### src/rtl/alsu_shift_unit.sv
// Multi-cycle shift/rotate engine producing the registered ALSU shift operand.
// Optional sticky busy-start detection is built when ALSU_SHIFT_START_ERR_EN is defined.
module alsu_shift_unit #(
    parameter int unsigned WIDTH = 6,
    parameter int unsigned AMT_W = 3
) (
    input  logic             clk,
    input  logic             reset,
    input  logic             start,
    input  logic [WIDTH-1:0] data_in,
    input  logic [AMT_W-1:0] amount,
    input  logic             direction,
    input  logic             mode,
    input  logic             serial_in,
    output logic [WIDTH-1:0] out_shift_reg,
    output logic             busy,
    output logic             done,
    output logic             start_err
);

    typedef enum logic [1:0] {
        ST_IDLE  = 2'd0,
        ST_SHIFT = 2'd1,
        ST_DONE  = 2'd2
    } state_e;

    state_e           state_q;
    logic [AMT_W-1:0] cnt_q;
    logic [WIDTH-1:0] sr_q;
    logic             dir_q;
    logic             mode_q;
    logic             sin_q;
    logic             busy_q;
    logic             done_q;

    // One single-bit step; rotate recirculates the bit that falls off the end.
    function automatic logic [WIDTH-1:0] step_f(
        input logic [WIDTH-1:0] v,
        input logic             dir,
        input logic             rot,
        input logic             sin
    );
        logic fill;
        fill = rot ? (dir ? v[WIDTH-1] : v[0]) : sin;
        if (dir) begin
            step_f = {v[WIDTH-2:0], fill};
        end else begin
            step_f = {fill, v[WIDTH-1:1]};
        end
    endfunction

    always_ff @(posedge clk) begin
        if (reset) begin
            state_q <= ST_IDLE;
            cnt_q   <= '0;
            sr_q    <= '0;
            dir_q   <= 1'b0;
            mode_q  <= 1'b0;
            sin_q   <= 1'b0;
            busy_q  <= 1'b0;
            done_q  <= 1'b0;
        end else begin
            case (state_q)
                ST_IDLE, ST_DONE: begin
                    if (start) begin
                        sr_q   <= data_in;
                        cnt_q  <= amount;
                        dir_q  <= direction;
                        mode_q <= mode;
                        sin_q  <= serial_in;
                        busy_q <= 1'b1;
                        if (amount != '0) begin
                            state_q <= ST_SHIFT;
                            done_q  <= 1'b0;
                        end else begin
                            state_q <= ST_DONE;
                            done_q  <= 1'b1;
                        end
                    end else begin
                        state_q <= ST_IDLE;
                        busy_q  <= 1'b0;
                        done_q  <= 1'b0;
                    end
                end
                ST_SHIFT: begin
                    sr_q   <= step_f(sr_q, dir_q, mode_q, sin_q);
                    cnt_q  <= cnt_q - AMT_W'(1);
                    busy_q <= 1'b1;
                    if (cnt_q == AMT_W'(1)) begin
                        state_q <= ST_DONE;
                        done_q  <= 1'b1;
                    end else begin
                        state_q <= ST_SHIFT;
                        done_q  <= 1'b0;
                    end
                end
                default: begin
                    state_q <= ST_IDLE;
                    busy_q  <= 1'b0;
                    done_q  <= 1'b0;
                end
            endcase
        end
    end

`ifdef ALSU_SHIFT_START_ERR_EN
    logic err_q;

    // Sticky: a start that arrives mid-operation is dropped and remembered.
    always_ff @(posedge clk) begin
        if (reset) begin
            err_q <= 1'b0;
        end else if (start && (state_q == ST_SHIFT)) begin
            err_q <= 1'b1;
        end
    end

    assign start_err = err_q;
`else
    assign start_err = 1'b0;
`endif

    assign out_shift_reg = sr_q;
    assign busy          = busy_q;
    assign done          = done_q;

endmodule

### config.mk
export PLATFORM = asap7
export DESIGN_NAME = alsu_shift_unit
export DESIGN_NICKNAME = d
export VERILOG_FILES = /design/src/rtl/alsu_shift_unit.sv
export SDC_FILE = /design/constraint.sdc
export NUM_CORES = 1
export LEC_CHECK = 0
export ABC_AREA = 1
export BUFFER_PORTS_ARGS = -buffer_cell BUFx2_ASAP7_75t_R
export CORE_MARGIN = 1.5
export CORE_UTILIZATION = 48
export CORNER = BC
export CTS_CLUSTER_DIAMETER = 20
export CTS_CLUSTER_SIZE = 40
export DETAILED_ROUTE_END_ITERATION = 6
export GPL_ROUTABILITY_DRIVEN = 0
export GPL_TIMING_DRIVEN = 0
export PLACE_DENSITY = 0.88
export SKIP_LAST_GASP = 1
export SYNTH_ARGS = -nofsm -noshare
export SYNTH_HDL_FRONTEND = slang
export SYNTH_SLANG_ARGS = --single-unit
### constraint.sdc
# times in ps, capacitances in fF
create_clock -name clk -period 140 [get_ports clk]
set_input_delay 14 -clock clk [delete_from_list [all_inputs] [get_ports clk]]
set_output_delay 14 -clock clk [all_outputs]
set_load 1 [all_outputs]
### asap7_excerpts/config.mk
# Excerpt of asap7/config.mk
# The design's config.mk overrides what is set with ?=.
export DONT_USE_CELLS          = *x1p*_ASAP7* *xp*_ASAP7*
export DONT_USE_CELLS          += SDF* ICG*
export IO_PLACER_H             ?= M4
export IO_PLACER_V             ?= M5
export PLACE_DENSITY ?= 0.60
export MIN_ROUTING_LAYER       ?= M2
export MIN_CLK_ROUTING_LAYER   ?= M4
export MAX_ROUTING_LAYER       ?= M7
### asap7_excerpts/tech.lef
# Excerpt of asap7/lef/asap7_tech_1x_201209.lef
LAYER M1
  TYPE ROUTING ;
  DIRECTION VERTICAL ;
  PITCH 0.036 ;
  WIDTH 0.018 ;
END M1
LAYER M2
  TYPE ROUTING ;
  DIRECTION HORIZONTAL ;
  WIDTH 0.018 ;
  PITCH 0.045 0.036 ;
END M2
LAYER M3
  TYPE ROUTING ;
  DIRECTION VERTICAL ;
  PITCH 0.036 ;
  WIDTH 0.018 ;
END M3
LAYER M4
  TYPE ROUTING ;
  DIRECTION HORIZONTAL ;
  PITCH 0.048 ;
  WIDTH 0.024 ;
END M4
LAYER M5
  TYPE ROUTING ;
  DIRECTION VERTICAL ;
  PITCH 0.048 ;
  WIDTH 0.024 ;
END M5
LAYER M6
  TYPE ROUTING ;
  DIRECTION HORIZONTAL ;
  PITCH 0.064 ;
  WIDTH 0.032 ;
END M6
LAYER M7
  TYPE ROUTING ;
  DIRECTION VERTICAL ;
  PITCH 0.064 ;
  WIDTH 0.032 ;
  TYPE ROUTING ;
  DIRECTION VERTICAL ;
END M7
# Excerpt of asap7/lef/asap7sc7p5t_28_R_1x_220121a.lef
SITE asap7sc7p5t
  CLASS CORE ;
  SIZE 0.054 BY 0.270 ;
END asap7sc7p5t
### asap7_excerpts/setRC.tcl
# Excerpt of asap7/setRC.tcl
# kohm/um and fF/um, for estimates until the routed wires are extracted.
set_layer_rc -layer M2 -resistance 4.62311E-02 -capacitance 1.84542E-01
set_layer_rc -layer M3 -resistance 3.63251E-02 -capacitance 1.53955E-01
set_layer_rc -layer M4 -resistance 2.03083E-02 -capacitance 1.89434E-01
set_layer_rc -layer M5 -resistance 1.93005E-02 -capacitance 1.71593E-01
set_layer_rc -layer M6 -resistance 1.18619E-02 -capacitance 1.76146E-01
set_layer_rc -layer M7 -resistance 1.25311E-02 -capacitance 1.47030E-01
set_wire_rc -signal -resistance 3.23151E-02 -capacitance 1.73323E-01
set_wire_rc -clock -resistance 5.13971E-02 -capacitance 1.44549E-01
### asap7_excerpts/cells.lib
/* Parts of the Liberty data used for synthesis and timing (excerpt, values as in the source). It
   holds, for a selection of cell families, the type with the most instances after synthesis (run
   1). Some cells of the worst setup path after layout (run 1) are included. Delay tables are given
   for some arcs of that path, cut to the rows and columns near its slews and loads. Of an arc's
   conditions, only those that set its delay on the path are kept. The other tables are samples, cut
   to their first index points. All files have the units and conditions of the first. Everything
   else is left out. */
/* asap7/lib/NLDM/asap7sc7p5t_AO_RVT_FF_nldm_211120.lib.gz */
library (asap7sc7p5t_AO_RVT_FF_nldm_211120) {
  delay_model : table_lookup;
  capacitive_load_unit (1,ff);
  leakage_power_unit : "1pW";
  time_unit : "1ps";
  voltage_unit : "1V";
  nom_temperature : 0;
  nom_voltage : 0.77;
  operating_conditions (PVT_0P77V_0C) {
    process : 1;
    temperature : 0;
    voltage : 0.77;
  }
  lu_table_template (delay_template_7x7_x1) {
    variable_1 : input_net_transition;
    variable_2 : total_output_net_capacitance;
  }
  power_lut_template (power_template_7x7_x1) {
    variable_1 : input_transition_time;
    variable_2 : total_output_net_capacitance;
  }
  cell (AO21x1_ASAP7_75t_R) {
    area : 0.08748;
    leakage_power () {
      value : 82.0151;
    }
    pin (Y) {
      direction : output;
      function : "(A1 * A2) + (B)";
      internal_power () {
        related_pin : "B";
        when : "(!A1 * !A2)";
        rise_power (power_template_7x7_x1) {
          index_1 ("5, 10");
          index_2 ("0.72, 1.44");
          values ( \
            "0.124563, 0.130423", \
            "0.118582, 0.123404" \
          );
        }
      }
    }
    pin (A1) {
      direction : input;
      capacitance : 0.620008;
    }
    pin (A2) {
      direction : input;
      capacitance : 0.634173;
    }
    pin (B) {
      direction : input;
      capacitance : 0.634463;
    }
  }
  cell (AOI21x1_ASAP7_75t_R) {
    area : 0.11664;
    pin (Y) {
      direction : output;
      function : "(!A1 * !B) + (!A2 * !B)";
      timing () {
        related_pin : "B";
        timing_sense : negative_unate;
        timing_type : combinational;
        when : "(A1 * !A2)";
        cell_fall (delay_template_7x7_x1) {
          index_1 ("5, 10, 20");
          index_2 ("0.36, 0.72, 1.44");
          values ( \
            "4.49521, 5.20291, 6.55455", \
            "5.55736, 6.48864, 8.12205", \
            "6.92996, 8.177, 10.2935" \
          );
        }
      }
    }
    pin (A1) {
      direction : input;
      capacitance : 1.23979;
    }
    pin (A2) {
      direction : input;
      capacitance : 1.08977;
    }
    pin (B) {
      direction : input;
      capacitance : 1.24162;
    }
  }
}
/* asap7/lib/NLDM/asap7sc7p5t_INVBUF_RVT_FF_nldm_220122.lib.gz */
library (asap7sc7p5t_INVBUF_RVT_FF_nldm_211120) {
  lu_table_template (delay_template_7x7_x1) {
    variable_1 : input_net_transition;
    variable_2 : total_output_net_capacitance;
  }
  cell (BUFx4f_ASAP7_75t_R) {
    area : 0.11664;
    pin (Y) {
      direction : output;
      function : "A";
      timing () {
        related_pin : "A";
        timing_sense : positive_unate;
        timing_type : combinational;
        cell_rise (delay_template_7x7_x1) {
          index_1 ("20, 40, 80");
          index_2 ("5.76, 11.52");
          values ( \
            "18.815, 22.9114", \
            "22.4149, 26.6022", \
            "27.1057, 31.3138" \
          );
        }
      }
    }
    pin (A) {
      direction : input;
      capacitance : 1.08995;
    }
  }
  cell (INVx1_ASAP7_75t_R) {
    area : 0.04374;
    leakage_power () {
      value : 32.6162;
    }
    pin (Y) {
      direction : output;
      function : "!A";
    }
    pin (A) {
      direction : input;
      capacitance : 0.683716;
    }
  }
}
/* asap7/lib/NLDM/asap7sc7p5t_OA_RVT_FF_nldm_211120.lib.gz */
library (asap7sc7p5t_OA_RVT_FF_nldm_211120) {
  lu_table_template (delay_template_7x7_x1) {
    variable_1 : input_net_transition;
    variable_2 : total_output_net_capacitance;
  }
  cell (OA21x2_ASAP7_75t_R) {
    area : 0.10206;
    leakage_power () {
      value : 118.393;
    }
    pin (Y) {
      direction : output;
      function : "(A1 * B) + (A2 * B)";
      timing () {
        related_pin : "A2";
        timing_sense : positive_unate;
        timing_type : combinational;
        cell_rise (delay_template_7x7_x1) {
          index_1 ("10, 20, 40");
          index_2 ("1.44, 2.88, 5.76");
          values ( \
            "16.5926, 19.1316, 23.4977", \
            "19.3188, 21.8512, 26.2193", \
            "23.0486, 25.6471, 30.0836" \
          );
        }
      }
    }
    pin (A1) {
      direction : input;
      capacitance : 0.618357;
    }
    pin (A2) {
      direction : input;
      capacitance : 0.64849;
    }
    pin (B) {
      direction : input;
      capacitance : 0.636321;
    }
  }
}
/* asap7/lib/NLDM/asap7sc7p5t_SIMPLE_RVT_FF_nldm_211120.lib.gz */
library (asap7sc7p5t_SIMPLE_RVT_FF_nldm_250407) {
  lu_table_template (delay_template_7x7) {
    variable_1 : input_net_transition;
    variable_2 : total_output_net_capacitance;
  }
  cell (NAND2x2_ASAP7_75t_R) {
    area : 0.1458;
    pin (Y) {
      direction : output;
      function : "(!A) + (!B)";
      timing () {
        related_pin : "B";
        timing_sense : negative_unate;
        timing_type : combinational;
        cell_rise (delay_template_7x7) {
          index_1 ("20, 40, 80");
          index_2 ("2.88, 5.76, 11.52");
          values ( \
            "12.9648, 17.418, 25.23", \
            "17.103, 22.9483, 32.1045", \
            "23.1983, 30.8732, 42.9056" \
          );
        }
      }
    }
    pin (A) {
      direction : input;
      capacitance : 2.09909;
    }
    pin (B) {
      direction : input;
      capacitance : 2.22176;
    }
  }
  cell (NOR2x1_ASAP7_75t_R) {
    area : 0.08748;
    pin (Y) {
      direction : output;
      function : "(!A * !B)";
      timing () {
        related_pin : "B";
        timing_sense : negative_unate;
        timing_type : combinational;
        cell_rise (delay_template_7x7) {
          index_1 ("10, 20, 40");
          index_2 ("0.72, 1.44, 2.88");
          values ( \
            "7.35075, 9.4301, 13.2457", \
            "9.11875, 11.9025, 16.3684", \
            "11.4874, 15.1058, 20.9371" \
          );
        }
      }
    }
    pin (A) {
      direction : input;
      capacitance : 1.08944;
    }
    pin (B) {
      direction : input;
      capacitance : 1.10419;
    }
  }
}
/* asap7/lib/NLDM/asap7sc7p5t_SEQ_RVT_FF_nldm_220123.lib */
library (asap7sc7p5t_SEQ_RVT_FF_nldm_220123) {
  lu_table_template (delay_template_7x7) {
    variable_1 : input_net_transition;
    variable_2 : total_output_net_capacitance;
  }
  power_lut_template (passive_power_template_7x1) {
    variable_1 : input_transition_time;
  }
  cell (DFFHQNx1_ASAP7_75t_R) {
    area : 0.2916;
    leakage_power () {
      value : 150.698;
    }
    pin (QN) {
      direction : output;
      function : "IQN";
    }
    pin (CLK) {
      direction : input;
      capacitance : 0.52201;
      internal_power () {
        when : "(!D * !QN)";
        fall_power (passive_power_template_7x1) {
          index_1 ("5, 10");
          values ( \
            "0.729938, 0.724046" \
          );
        }
      }
    }
    pin (D) {
      direction : input;
      capacitance : 0.62135;
    }
    ff (IQN,IQNN) {
      clocked_on : "CLK";
      next_state : "!D";
    }
  }
  cell (DFFHQNx2_ASAP7_75t_R) {
    area : 0.30618;
    pin (QN) {
      direction : output;
      function : "IQN";
      timing () {
        related_pin : "CLK";
        timing_sense : non_unate;
        timing_type : rising_edge;
        cell_fall (delay_template_7x7) {
          index_1 ("20, 40, 80");
          index_2 ("2.88, 5.76");
          values ( \
            "48.2708, 54.794", \
            "52.2227, 58.7419", \
            "57.3981, 63.9267" \
          );
        }
      }
    }
    pin (CLK) {
      direction : input;
      capacitance : 0.521959;
    }
    pin (D) {
      direction : input;
      capacitance : 0.621553;
    }
    ff (IQN,IQNN) {
      clocked_on : "CLK";
      next_state : "!D";
    }
  }
}
Yosys cells after proc, flatten, opt, wreduce, memory -nomap -nowiden
Index checks and enable logic that the tools add are counted.
{"block": "op_classes", "n_mux": 17, "n_addsub": 1, "n_eq_ne": 4, "n_reduce_logical": 6}
{"operator": "$mux W6", "count": 2}
{"operator": "$pmux W6 S2", "count": 1}
{"operator": "$mux W1", "count": 6}
{"operator": "$mux W2", "count": 3}
{"operator": "$pmux W3 S2", "count": 1}
{"operator": "$pmux W1 S2", "count": 2}
{"operator": "$pmux W2 S2", "count": 1}
{"operator": "$reduce_and A2 Y1", "count": 2}
{"operator": "$eq A3 B1 Y1 const B", "count": 1}
{"operator": "$mux W3", "count": 1}
{"operator": "$reduce_bool A3 Y1", "count": 1}
{"operator": "$sub A3 B1 Y3 const B", "count": 1}
{"operator": "$eq A2 B1 Y1 const B", "count": 1}
{"operator": "$eq A2 B2 Y1 const B", "count": 1}
{"operator": "$logic_not A2 Y1", "count": 1}
{"operator": "$ne A2 B2 Y1 const B", "count": 1}
{"operator": "$reduce_bool A2 Y1", "count": 1}
{"operator": "$reduce_or A2 Y1", "count": 1}
{"block": "word_totals", "ff_bits": 16, "elab_cells": 36, "output_inout_bits": 9, "in_bits": 15}

Depth between registers and ports, before layout
Gate-level depths: netlist (run 1).
{"block": "logic_depth", "word_depth": 4, "mapped_depth": 6, "mapped_depth_nobuf": 6}

Least setup slack after synthesis (run 1)
No wires, ideal clock.
{"block": "synth_path", "path_kind": "flip-flop to flip-flop", "start": "register state_q[0]", "end": "register sr_q[2], in the netlist out_shift_reg[2]", "period_less_slack_ps": 141.3, "path_stages_with_launch": 6, "setup_ps": 15.3, "path_slack_ps": -1.3, "arrival_ps": 126.0, "required_time_ps": 124.7, "path_buffers": 0, "cell_sequence": "DFFHQNx1 NOR2x2 INVx2 OA21x2 AOI21x1 NOR2x2"}
{"block": "synth_via", "elab_chain_len": 4, "elab_cells_between_ends": 8, "cone_classes": "eq/ne: 3; mux: 1; reduce/logical: 4"}
{"item": "start, declared", "line": "27", "text": "state_e state_q;"}
{"item": "start signal, assigned", "line": "54", "text": "state_q <= ST_IDLE;"}
{"item": "start signal, assigned", "line": "73", "text": "state_q <= ST_SHIFT;"}
{"item": "start signal, assigned", "line": "76", "text": "state_q <= ST_DONE;"}
{"item": "$eq A2 B2 Y1 / $logic_not A2 Y1 (equally long branches)", "line": "63", "text": "case (state_q)"}
{"item": "$reduce_or A2 Y1", "line": "63"}
{"item": "$ne A2 B2 Y1 (no source line) / $reduce_bool A2 Y1 (equally long branches)"}
{"item": "$reduce_and A2 Y1 (no source line)"}
{"item": "end signal, assigned", "line": "66", "text": "sr_q <= data_in;"}
{"item": "end signal, assigned", "line": "86", "text": "sr_q <= step_f(sr_q, dir_q, mode_q, sin_q);"}
{"item": "end, declared", "line": "29", "text": "logic [WIDTH-1:0] sr_q;"}
Parallel ways exist; a longest one is shown, timed or not.
A chain may end at the register's enable or synchronous reset.

Worst setup path in the final report (run 1)
{"block": "layout_path", "start": "register state_q[0]", "end": "register sr_q[4], in the netlist out_shift_reg[4]"}
The elaborated chain is that of the path after synthesis.

Use of the excerpt's cells after synthesis (run 1)
{"cell": "DFFHQNx1", "count": 15, "area_um2": 4.374}
{"cell": "AO21x1", "count": 13, "area_um2": 1.137}
{"cell": "INVx1", "count": 13, "area_um2": 0.569}
{"cell": "AOI21x1", "count": 10, "area_um2": 1.166}
{"cell": "OA21x2", "count": 9, "area_um2": 0.919}
{"cell": "NOR2x1", "count": 9, "area_um2": 0.787}
{"cell": "NAND2x2", "count": 1, "area_um2": 0.146}
{"cell": "BUFx4f", "count": 1, "area_um2": 0.117}
{"cell": "types not in the excerpt (16)", "count": 36, "area_um2": 3.820}
{"cell": "all cells", "count": 107, "area_um2": 13.035}

Slew, load and delay along the final worst setup path (run 1)
Loads are pin plus wire capacitance. Wire resistance can move a delay away from a plain table lookup.
{"block": "layout_launch", "path_kind": "flip-flop to flip-flop", "launch_clk_at_ps": 32.0}
{"cell": "DFFHQNx2", "pins": "CLK->QN", "edges": "rise->fall", "input_wire_delay_ps": 0.0, "in_slew_ps": 20.4, "fanout": 3, "output_load_fF": 5.33, "cell_delay_ps": 53.7}
{"cell": "NAND2x2", "pins": "B->Y", "edges": "fall->rise", "input_wire_delay_ps": 0.4, "in_slew_ps": 28.4, "fanout": 3, "output_load_fF": 4.35, "cell_delay_ps": 17.1}
{"cell": "BUFx4f", "pins": "A->Y", "edges": "rise->rise", "input_wire_delay_ps": 0.5, "in_slew_ps": 21.2, "fanout": 10, "output_load_fF": 10.52, "cell_delay_ps": 21.2}
{"cell": "OA21x2", "pins": "A2->Y", "edges": "rise->rise", "input_wire_delay_ps": 3.1, "in_slew_ps": 22.6, "fanout": 1, "output_load_fF": 1.66, "cell_delay_ps": 20.1}
{"cell": "AOI21x1", "pins": "B->Y", "edges": "rise->fall", "input_wire_delay_ps": 0.3, "in_slew_ps": 9.7, "fanout": 1, "output_load_fF": 1.13, "cell_delay_ps": 7.3}
{"cell": "NOR2x1", "pins": "B->Y", "edges": "fall->rise", "input_wire_delay_ps": 0.0, "in_slew_ps": 10.0, "fanout": 1, "output_load_fF": 0.89, "cell_delay_ps": 7.8}
{"block": "layout_capture", "arrival_ps": 163.6, "required_time_ps": 164.1, "path_slack_ps": 0.6}

==> impl_metrics.toml, run 1 <==
[sta]
hold_violations = 0
worst_slew_pin_slew_ps = 34.5
relSlewSlack_pct = 89.2
rsz0062_at_grt = "true"
min_period_ps = 139
setup_tns_ps = 0
finalCritPeriodShare_pct = 99.6
drv_slew = 0
fmax_mhz = 7170
fin_worst_skew_ps = 2.77
final-setup-viol-count = 0

[layout]
nets = 163
final_util_pct = 68.9
largest_reg_flops = 6
drive_above_1_share_pct = 47.6
diodes = 0
finalNonFillerCells = 183
synthToLayoutAreaGrowth_pct = 33.2
final_area_sq_um = 17.4

[critical_path]
critPathCaptureType = "register"
timing.rr.start = "state_q[0]$_SDFF_PP0_"
crit_family = "flip-flops"
max_stage_delay_ps = 54
crit_arrival_ps = 164
critPathBufInv = 1
crit_type = "register to register"
crit_path_max_fanout = 10
startpoint = "state_q[0]$_SDFF_PP0_"
path_cells = "NAND2x2 > BUFx4f > OA21x2 > AOI21x1 > NOR2x1"
required_ps = 164
cpMaxStageDelayCell = "DFFHQNx2"
startpoint_type = "register"

[yosys]
seq_area_frac_synth_pct = 33.6
synthFlopType = "DFFHQNx1"
ys_warn_count = 1
synth_fp_nets = 122
synth_area_sq_um = 13.0
synth_commonest_cells = "15 x DFFHQNx1, 13 x AO21x1, 13 x INVx1"
synth_top_area_share_pct = 33.6
ys_top_cells_by_area = "DFFHQNx1 34%, AOI21x1 8.9%, AO21x1 8.7%"
syn-instance-count = 107
synth_cell_types = 24
synth_seq_cells = 15
async_flop_share_pct = 0
synth_top_area_cell = "DFFHQNx1"
yosys.cell_count.top_type = "DFFHQNx1"
synth.avg_cell_area_sq_um = 0.122

[drt]
ant_nets = 0
vias = 1025
drc_errors = 0
drt_first_pass_iters = 3
routed_wl_microns = 272
routed_via_density = 5.60
avgRoutedWirePerCell_microns = 1.49
drtIter0Drc = 5

[power]
p_leak_nw = 9.93
seq_power_share_pct = 42.5
clkPwrFrac_pct = 18.6
p_sw_uw = 163
p_total_uw = 481
combPwrFrac_pct = 38.8
intPower_uw = 318
p_per_area_nw_per_um2 = 27700
p_sw_share_pct = 33.9
vdd.ir_drop.worst_uv = 13300

[global_routing]
busiest_layer = "M3"
first_global_vias = 998
grt_use_m3_pct = 10.4
overflow = 0
m2_usage_pct = 9.56
grt_pass1_wl_microns = 433
grtUsageTotal_pct = 4.88
grt_use_m4_pct = 1.94
grt_max_degree = 11

[floorplan]
ios = 24
die-area_sq_um = 67.4
placementRows = 18
die_w_microns = 8.21
fp.coreArea_sq_um = 25.2
die_h_microns = 8.21
start_util_pct = 51.7

[clocking]
cts_tree = "built"
cts_made_buffers = 3
clk_pin_slew_ps = 20
cts.path.max_buffers = 2
clkLatencyLatePin_ps = 32
htreeDepth = 1
clock-sinks = 15
cts-root-buf = "BUFx2"

[placement]
placed_cells = 165
placed_cell_area_sq_um = 15.7
dp_hpwl_microns = 205
port_buffers = 22

[worst_hold_path]
hold_path.class = "primary input to register"
min_from = "mode"

[flow_run]
drv_cap = 0

[run_status]
outcome = "finished, final reports clean"
kinds of logic after synthesis:
logic type / synth area share, %
flip-flops: 33.6
other: 0.336
XOR/XNOR: 2.46
AND/OR/NAND/NOR: 19.1
buffers and inverters: 9.28
AO/OA/AOI/OAI: 35.2
power by group through the flow:
stage / clock, mW / combinational (mW) / sequential (mW)
6_report: 0.0897 / 0.187 / 0.205
5_1_grt: 0.0938 / 0.195 / 0.206
2_1_floorplan: 0 / 0.132 / 0.209
3_5_place_dp: 0 / 0.163 / 0.211
3_3_place_gp: 0 / 0.161 / 0.210
4_1_cts: 0.0888 / 0.170 / 0.205
what timing repair did:
action	CTS	global route
hold endpoints to repair	3	1
resized for setup	1	4
setup buffers	2	7
endpoints found under the setup margin	7	10
cloned	0	1
pin swaps	0	4
hold buffers	3	1
layer usage:
layer / vias to the layer above / routed length [microns]
M7: - / 0
M6: 0 / 0
M5: 0 / 11
M4: 15 / 22
M3: 52 / 142
M2: 531 / 96
M1: 427 / -
cell type report:
cell class | count | area (sq um)
inverters | 16 | 0.802
clock buffers | 4 | 0.292
repair buffers | 35 | 2.74
tie cells | 1 | 0.0437
multi-input cells | 71 | 7.55
well taps | 36 | 1.05
plain buffers | 5 | 0.496
fillers | 151 | 7.83
flip-flops and latches | 15 | 4.39
path summary, 6_finish.rpt:
path | cells after the start | to | slack (ps)
setup / recovery | 5 | out_shift_reg[4]$_SDFFE_PP0P_ | 0.6
hold / removal | 2 | mode_q$_SDFFE_PP0P_ | 0.4
setup reg to reg | 5 | out_shift_reg[4]$_SDFFE_PP0P_ | 0.6
hold reg to reg | 2 | out_shift_reg[5]$_SDFFE_PP0P_ | 46
per-stage QoR:
step / worst slack (ps) / hold WS [ps]
after floorplan: 1.09 / 18.0
after CTS: -0.0585 / 0.636
after global placement: -3.96 / 32.1
after global routing: -2.88 / -0.178
after detailed placement: -5.22 / 32.2
final: 0.553 / 0.363
layout by cell type, fill, tap and decap left out, drive strengths merged:
cell type / synthesis / routed
DFFHQN: 15 / 15
NOR3: 1 / 1
OAI21: 7 / 7
TIELO: 1 / 1
NOR2: 12 / 13
OA21: 9 / 9
XOR2: 1 / 1
INV: 16 / 16
NAND2: 7 / 7
OAI22: 1 / 1
AND3: 1 / 1
AOI211: 1 / 1
OA211: 2 / 2
AND2: 4 / 4
BUF: 5 / 44
XNOR2: 1 / 1
AOI21: 10 / 10
AO21: 13 / 13
No activity file was read; power rests on OpenSTA's default activity.
==> run 2, diff against run 1 <==
Settings changed: CORE_UTILIZATION 48 to 57, PLACE_DENSITY 0.88 to 0.95.
Clock period 140 ps to 180 ps, I/O delays scaled along.
==> impl_metrics.toml, run 2 (synthesis gave the netlist of run 1 again) <==
[run_status]
outcome = "finished, final reports clean"

[sta]
min_period_ps = 146
fin_worst_skew_ps = 1.95
worst_slew_pin_slew_ps = 42.1
drv_slew = 0
setup_tns_ps = 0
finalCritPeriodShare_pct = 81.3
fmax_mhz = 6830
rsz0062_at_grt = "false"
relSlewSlack_pct = 86.8
hold_violations = 0
final-setup-viol-count = 0

[drt]
routed_via_density = 5.61
drtIter0Drc = 19
avgRoutedWirePerCell_microns = 1.41
routed_wl_microns = 236
ant_nets = 0
drc_errors = 0
drt_first_pass_iters = 2
vias = 937

[power]
seq_power_share_pct = 44.7
p_total_uw = 355
p_sw_uw = 121
p_leak_nw = 8.64
combPwrFrac_pct = 35.5
vdd.ir_drop.worst_uv = 6990
p_per_area_nw_per_um2 = 22300
p_sw_share_pct = 34.1
intPower_uw = 234
clkPwrFrac_pct = 19.7

[clocking]
cts-root-buf = "BUFx2"
clkLatencyLatePin_ps = 32
clock-sinks = 15
cts_made_buffers = 3
post-cts-setup-buffer-count = 0
cts.path.max_buffers = 2
clk_pin_slew_ps = 19
htreeDepth = 1
cts_tree = "built"
cts_resized = 0
hold_buffers = 0

[layout]
drive_above_1_share_pct = 41.4
final_common_cell = "BUFx2"
final_cell_mix = "28 x BUFx2, 15 x DFFHQNx1, 13 x INVx1, 13 x AO21x1, 10 x AOI21x1"
synthToLayoutAreaGrowth_pct = 22.1
final_util_pct = 73.0
finalNonFillerCells = 167
diodes = 0
largest_reg_flops = 6
nets = 149

[floorplan]
placementRows = 17
die_h_microns = 7.78
fp.coreArea_sq_um = 21.8
start_util_pct = 59.8
ios = 24
die_w_microns = 7.78
die-area_sq_um = 60.6

[global_routing]
grtUsageTotal_pct = 5.40
grt_max_degree = 11
first_global_vias = 978
grt_pass1_wl_microns = 418
overflow = 0

[critical_path]
crit_type = "register to register"
rr_worst_depth = 5
startpoint_type = "register"
rr_endpoint = "out_shift_reg[4]$_SDFFE_PP0P_"
crit_arrival_ps = 171
reg2reg_setup_slack_ps = 34
crit_path_max_fanout = 10
timing.rr.start = "state_q[0]$_SDFF_PP0_"
required_ps = 204
critPathCaptureType = "register"

[placement]
port_buffers = 22
placed_cells = 163
dp_hpwl_microns = 199

[worst_hold_path]
hold_path_depth = 3
min_to = "out_shift_reg[0]$_SDFFE_PP0P_"
min_from = "data_in[0]"
hold_path.class = "primary input to register"

[flow_run]
drv_cap = 0
==> run 2: changes by cell type in the layout (fill, tap and decap cells not counted) <==
cell / before / now
INVx3: 2 / 0
BUFx3: 9 / 2
BUFx6f: 2 / 0
DFFHQNx2: 1 / 0
BUFx2: 32 / 28
DFFHQNx1: 14 / 15
NOR2x2: 4 / 3
INVx2: 0 / 2
==> run 2: final cells by class <==
type,count,area (sq um)
flip-flops and latches,15,4.37
clock buffers,4,0.292
tie cells,1,0.0437
plain buffers,5,0.437
fillers,131,5.89
inverters,16,0.773
well taps,34,0.991
multi-input cells,70,7.41
repair buffers,22,1.60
==> run 2: how the worst max path moves through the flow <==
stage / startpoint / to
after floorplan: state_q[0]$_SDFF_PP0_ / out_shift_reg[2]$_SDFFE_PP0P_
after global placement: state_q[0]$_SDFF_PP0_ / out_shift_reg[2]$_SDFFE_PP0P_
after detailed placement: state_q[0]$_SDFF_PP0_ / out_shift_reg[4]$_SDFFE_PP0P_
after CTS: state_q[0]$_SDFF_PP0_ / out_shift_reg[4]$_SDFFE_PP0P_
after global routing: state_q[0]$_SDFF_PP0_ / out_shift_reg[4]$_SDFFE_PP0P_
final: state_q[0]$_SDFF_PP0_ / out_shift_reg[4]$_SDFFE_PP0P_
==> run 2: power groups by stage <==
stage	clock network [mW]	logic [mW]	registers, mW
6_report	0.0700	0.126	0.159
3_3_place_gp	0	0.125	0.163
5_1_grt	0.0744	0.133	0.160
4_1_cts	0.0707	0.127	0.159
3_5_place_dp	0	0.127	0.163
2_1_floorplan	0	0.102	0.162
==> run 2: metal layers <==
| layer | track usage, % | part of all wire, % | routed length (microns) | vias up |
|---|---|---|---|---|
| M2 | 10.7 | 34 | 81 | 477 |
| M3 | 10.7 | 49 | 116 | 47 |
| M5 | 2.26 | 5.5 | 13 | 0 |
| M4 | 2.71 | 11 | 25 | 15 |
| M6 | 0 | 0 | 0 | 0 |
| M1 | - | - | - | 398 |
| M7 | 0 | 0 | 0 | - |
==> run 2: worst max-delay path: stages, from the launching register on <==
cell and delay (ps):
DFFHQNx1 54, NAND2x2 22, BUFx3 25, OA21x2 20
AOI21x1 7, NOR2x1 9
==> run 2: per-stage QoR <==
stage | setup slack [ps] | hold WS, ps | instance area [sq um]
floorplan | 38.7 | 22.0 | 13.0
global placement | 32.9 | 36.1 | 15.6
detailed placement | 31.6 | 36.8 | 15.6
CTS | 34.4 | 0.825 | 15.9
global route | 28.8 | 0.153 | 15.9
finish | 33.7 | 1.17 | 15.9
==> run 3, diff against run 2 <==
Settings changed: CORE_UTILIZATION 57 to 53, PLACE_DENSITY 0.95 to 0.92.
Clock period 180 ps to 150 ps, I/O delays scaled along.
==> impl_metrics.toml, run 3 (synthesis gave the netlist of run 1 again) <==
[run_status]
outcome = "finished, final reports clean"

[clocking]
cts.path.max_buffers = 2
cts_tree = "built"
clock-sinks = 15
cts-root-buf = "BUFx2"
clk_pin_slew_ps = 19
cts_made_buffers = 3
clkLatencyLatePin_ps = 31
htreeDepth = 1

[global_routing]
grt_max_degree = 11
grt_pass1_wl_microns = 446
overflow = 0
first_global_vias = 1028
grtUsageTotal_pct = 5.62

[floorplan]
die_h_microns = 7.96
start_util_pct = 57.8
die-area_sq_um = 63.3
placementRows = 17
die_w_microns = 7.96
fp.coreArea_sq_um = 22.6
ios = 24

[sta]
final-setup-viol-count = 0
rsz0062_at_grt = "false"
setup_tns_ps = 0
drv_slew = 0
fin_worst_skew_ps = 1.76
min_period_ps = 143
hold_violations = 0
worst_slew_pin_slew_ps = 38.1
relSlewSlack_pct = 88.1
hold_slack_ps = 1.43
finalCritPeriodShare_pct = 95.2
fmax_mhz = 7000

[layout]
largest_reg_flops = 6
diodes = 0
synthToLayoutAreaGrowth_pct = 23.9
fillers = 141
drive_above_1_share_pct = 43.4
final_cell_mix = "31 x BUFx2, 14 x DFFHQNx1, 13 x INVx1, 13 x AO21x1, 10 x AOI21x1"
nets = 152
final_util_pct = 71.6
final_common_cell = "BUFx2"

[power]
p_leak_nw = 8.81
p_per_area_nw_per_um2 = 26600
vdd.ir_drop.worst_uv = 9370

[critical_path]
critPathCaptureType = "register"
crit_type = "register to register"
startpoint_type = "register"
crit_path_max_fanout = 10
required_ps = 174
crit_arrival_ps = 167

[drt]
ant_nets = 0
drc_errors = 0
avgRoutedWirePerCell_microns = 1.55
vias = 960
routed_wl_microns = 263
routed_via_density = 5.65
drtIter0Drc = 17
drt_first_pass_iters = 3

[placement]
port_buffers = 22
dp_hpwl_microns = 206

[flow_run]
drv_cap = 0

[worst_hold_path]
hold_path.class = "primary input to register"
[run 3: cell types whose count changed in the layout (fill, tap and decap cells not counted)]
| cell | change |
|---|---|
| BUFx2 | +3 |
| DFFHQNx2 | +1 |
| DFFHQNx1 | -1 |
[run 3: metal layers]
| metal | GRT usage, % | wire [microns] | vias to the layer above |
|---|---|---|---|
| M1 | - | - | 404 |
| M2 | 11.3 | 99 | 493 |
| M3 | 10.9 | 121 | 47 |
| M4 | 2.23 | 21 | 16 |
| M5 | 3.10 | 20 | 0 |
| M6 | 0 | 0 | 0 |
| M7 | 0 | 0 | - |
[run 3: timing repair]
item                                    4_1_cts  5_1_grt
endpoints found under the setup margin        0        2
gates resized for setup                       0        1
hold buffers                                  3        0
hold endpoints to repair                      3        0
setup buffers                                 0        0
[run 3: path summary, 6_finish.rpt]
kind | startpoint | end | slack, ps | depth (start not counted)
min reg2reg | out_shift_reg[5]$_SDFFE_PP0P_ | out_shift_reg[5]$_SDFFE_PP0P_ | 47 | 2
max | state_q[0]$_SDFF_PP0_ | out_shift_reg[2]$_SDFFE_PP0P_ | 7 | 5
min | serial_in | sin_q$_SDFFE_PP0P_ | 1 | 2
max reg2reg | state_q[0]$_SDFF_PP0_ | out_shift_reg[2]$_SDFFE_PP0P_ | 7 | 5
[run 3: where the power goes]
| group | internal, mW | leakage, nW | switching [mW] |
|---|---|---|---|
| Combinational | 0.0728 | 6.19 | 0.0815 |
| Sequential | 0.174 | 2.45 | 0.0168 |
| Clock | 0.0356 | 0.174 | 0.0484 |
| Total | 0.282 | 8.81 | 0.147 |
[run 3: layout make-up]
class                           count  area, sq um  share of cell area [%]
Tie cell                            1       0.0437                   0.271
Clock buffer                        4        0.292                    1.81
Sequential cell                    15         4.39                    27.2
Inverter                           16        0.773                    4.78
Timing Repair Buffer               25         1.82                    11.3
Tap cell                           34        0.991                    6.14
Buffer                              5        0.437                    2.71
Multi-Input combinational cell     70         7.41                    45.8
[run 3: through the flow]
stage	total power, mW	cell area (sq um)	cells	setup slack [ps]
6_report	0.429	16.2	170	7.17
4_1_cts	0.430	16.1	170	3.98
3_5_place_dp	0.349	15.6	163	1.22
2_1_floorplan	0.317	13.0	107	8.72
3_3_place_gp	0.345	15.6	163	2.81
5_1_grt	0.442	16.2	170	3.09
[run 3: worst max-delay path, cell delays in order (launching register included)]
cell	delay [ps]
DFFHQNx2	53
NAND2x2	13
INVx2	14
NOR2x2	20
AO21x1	25
NOR2x2	8
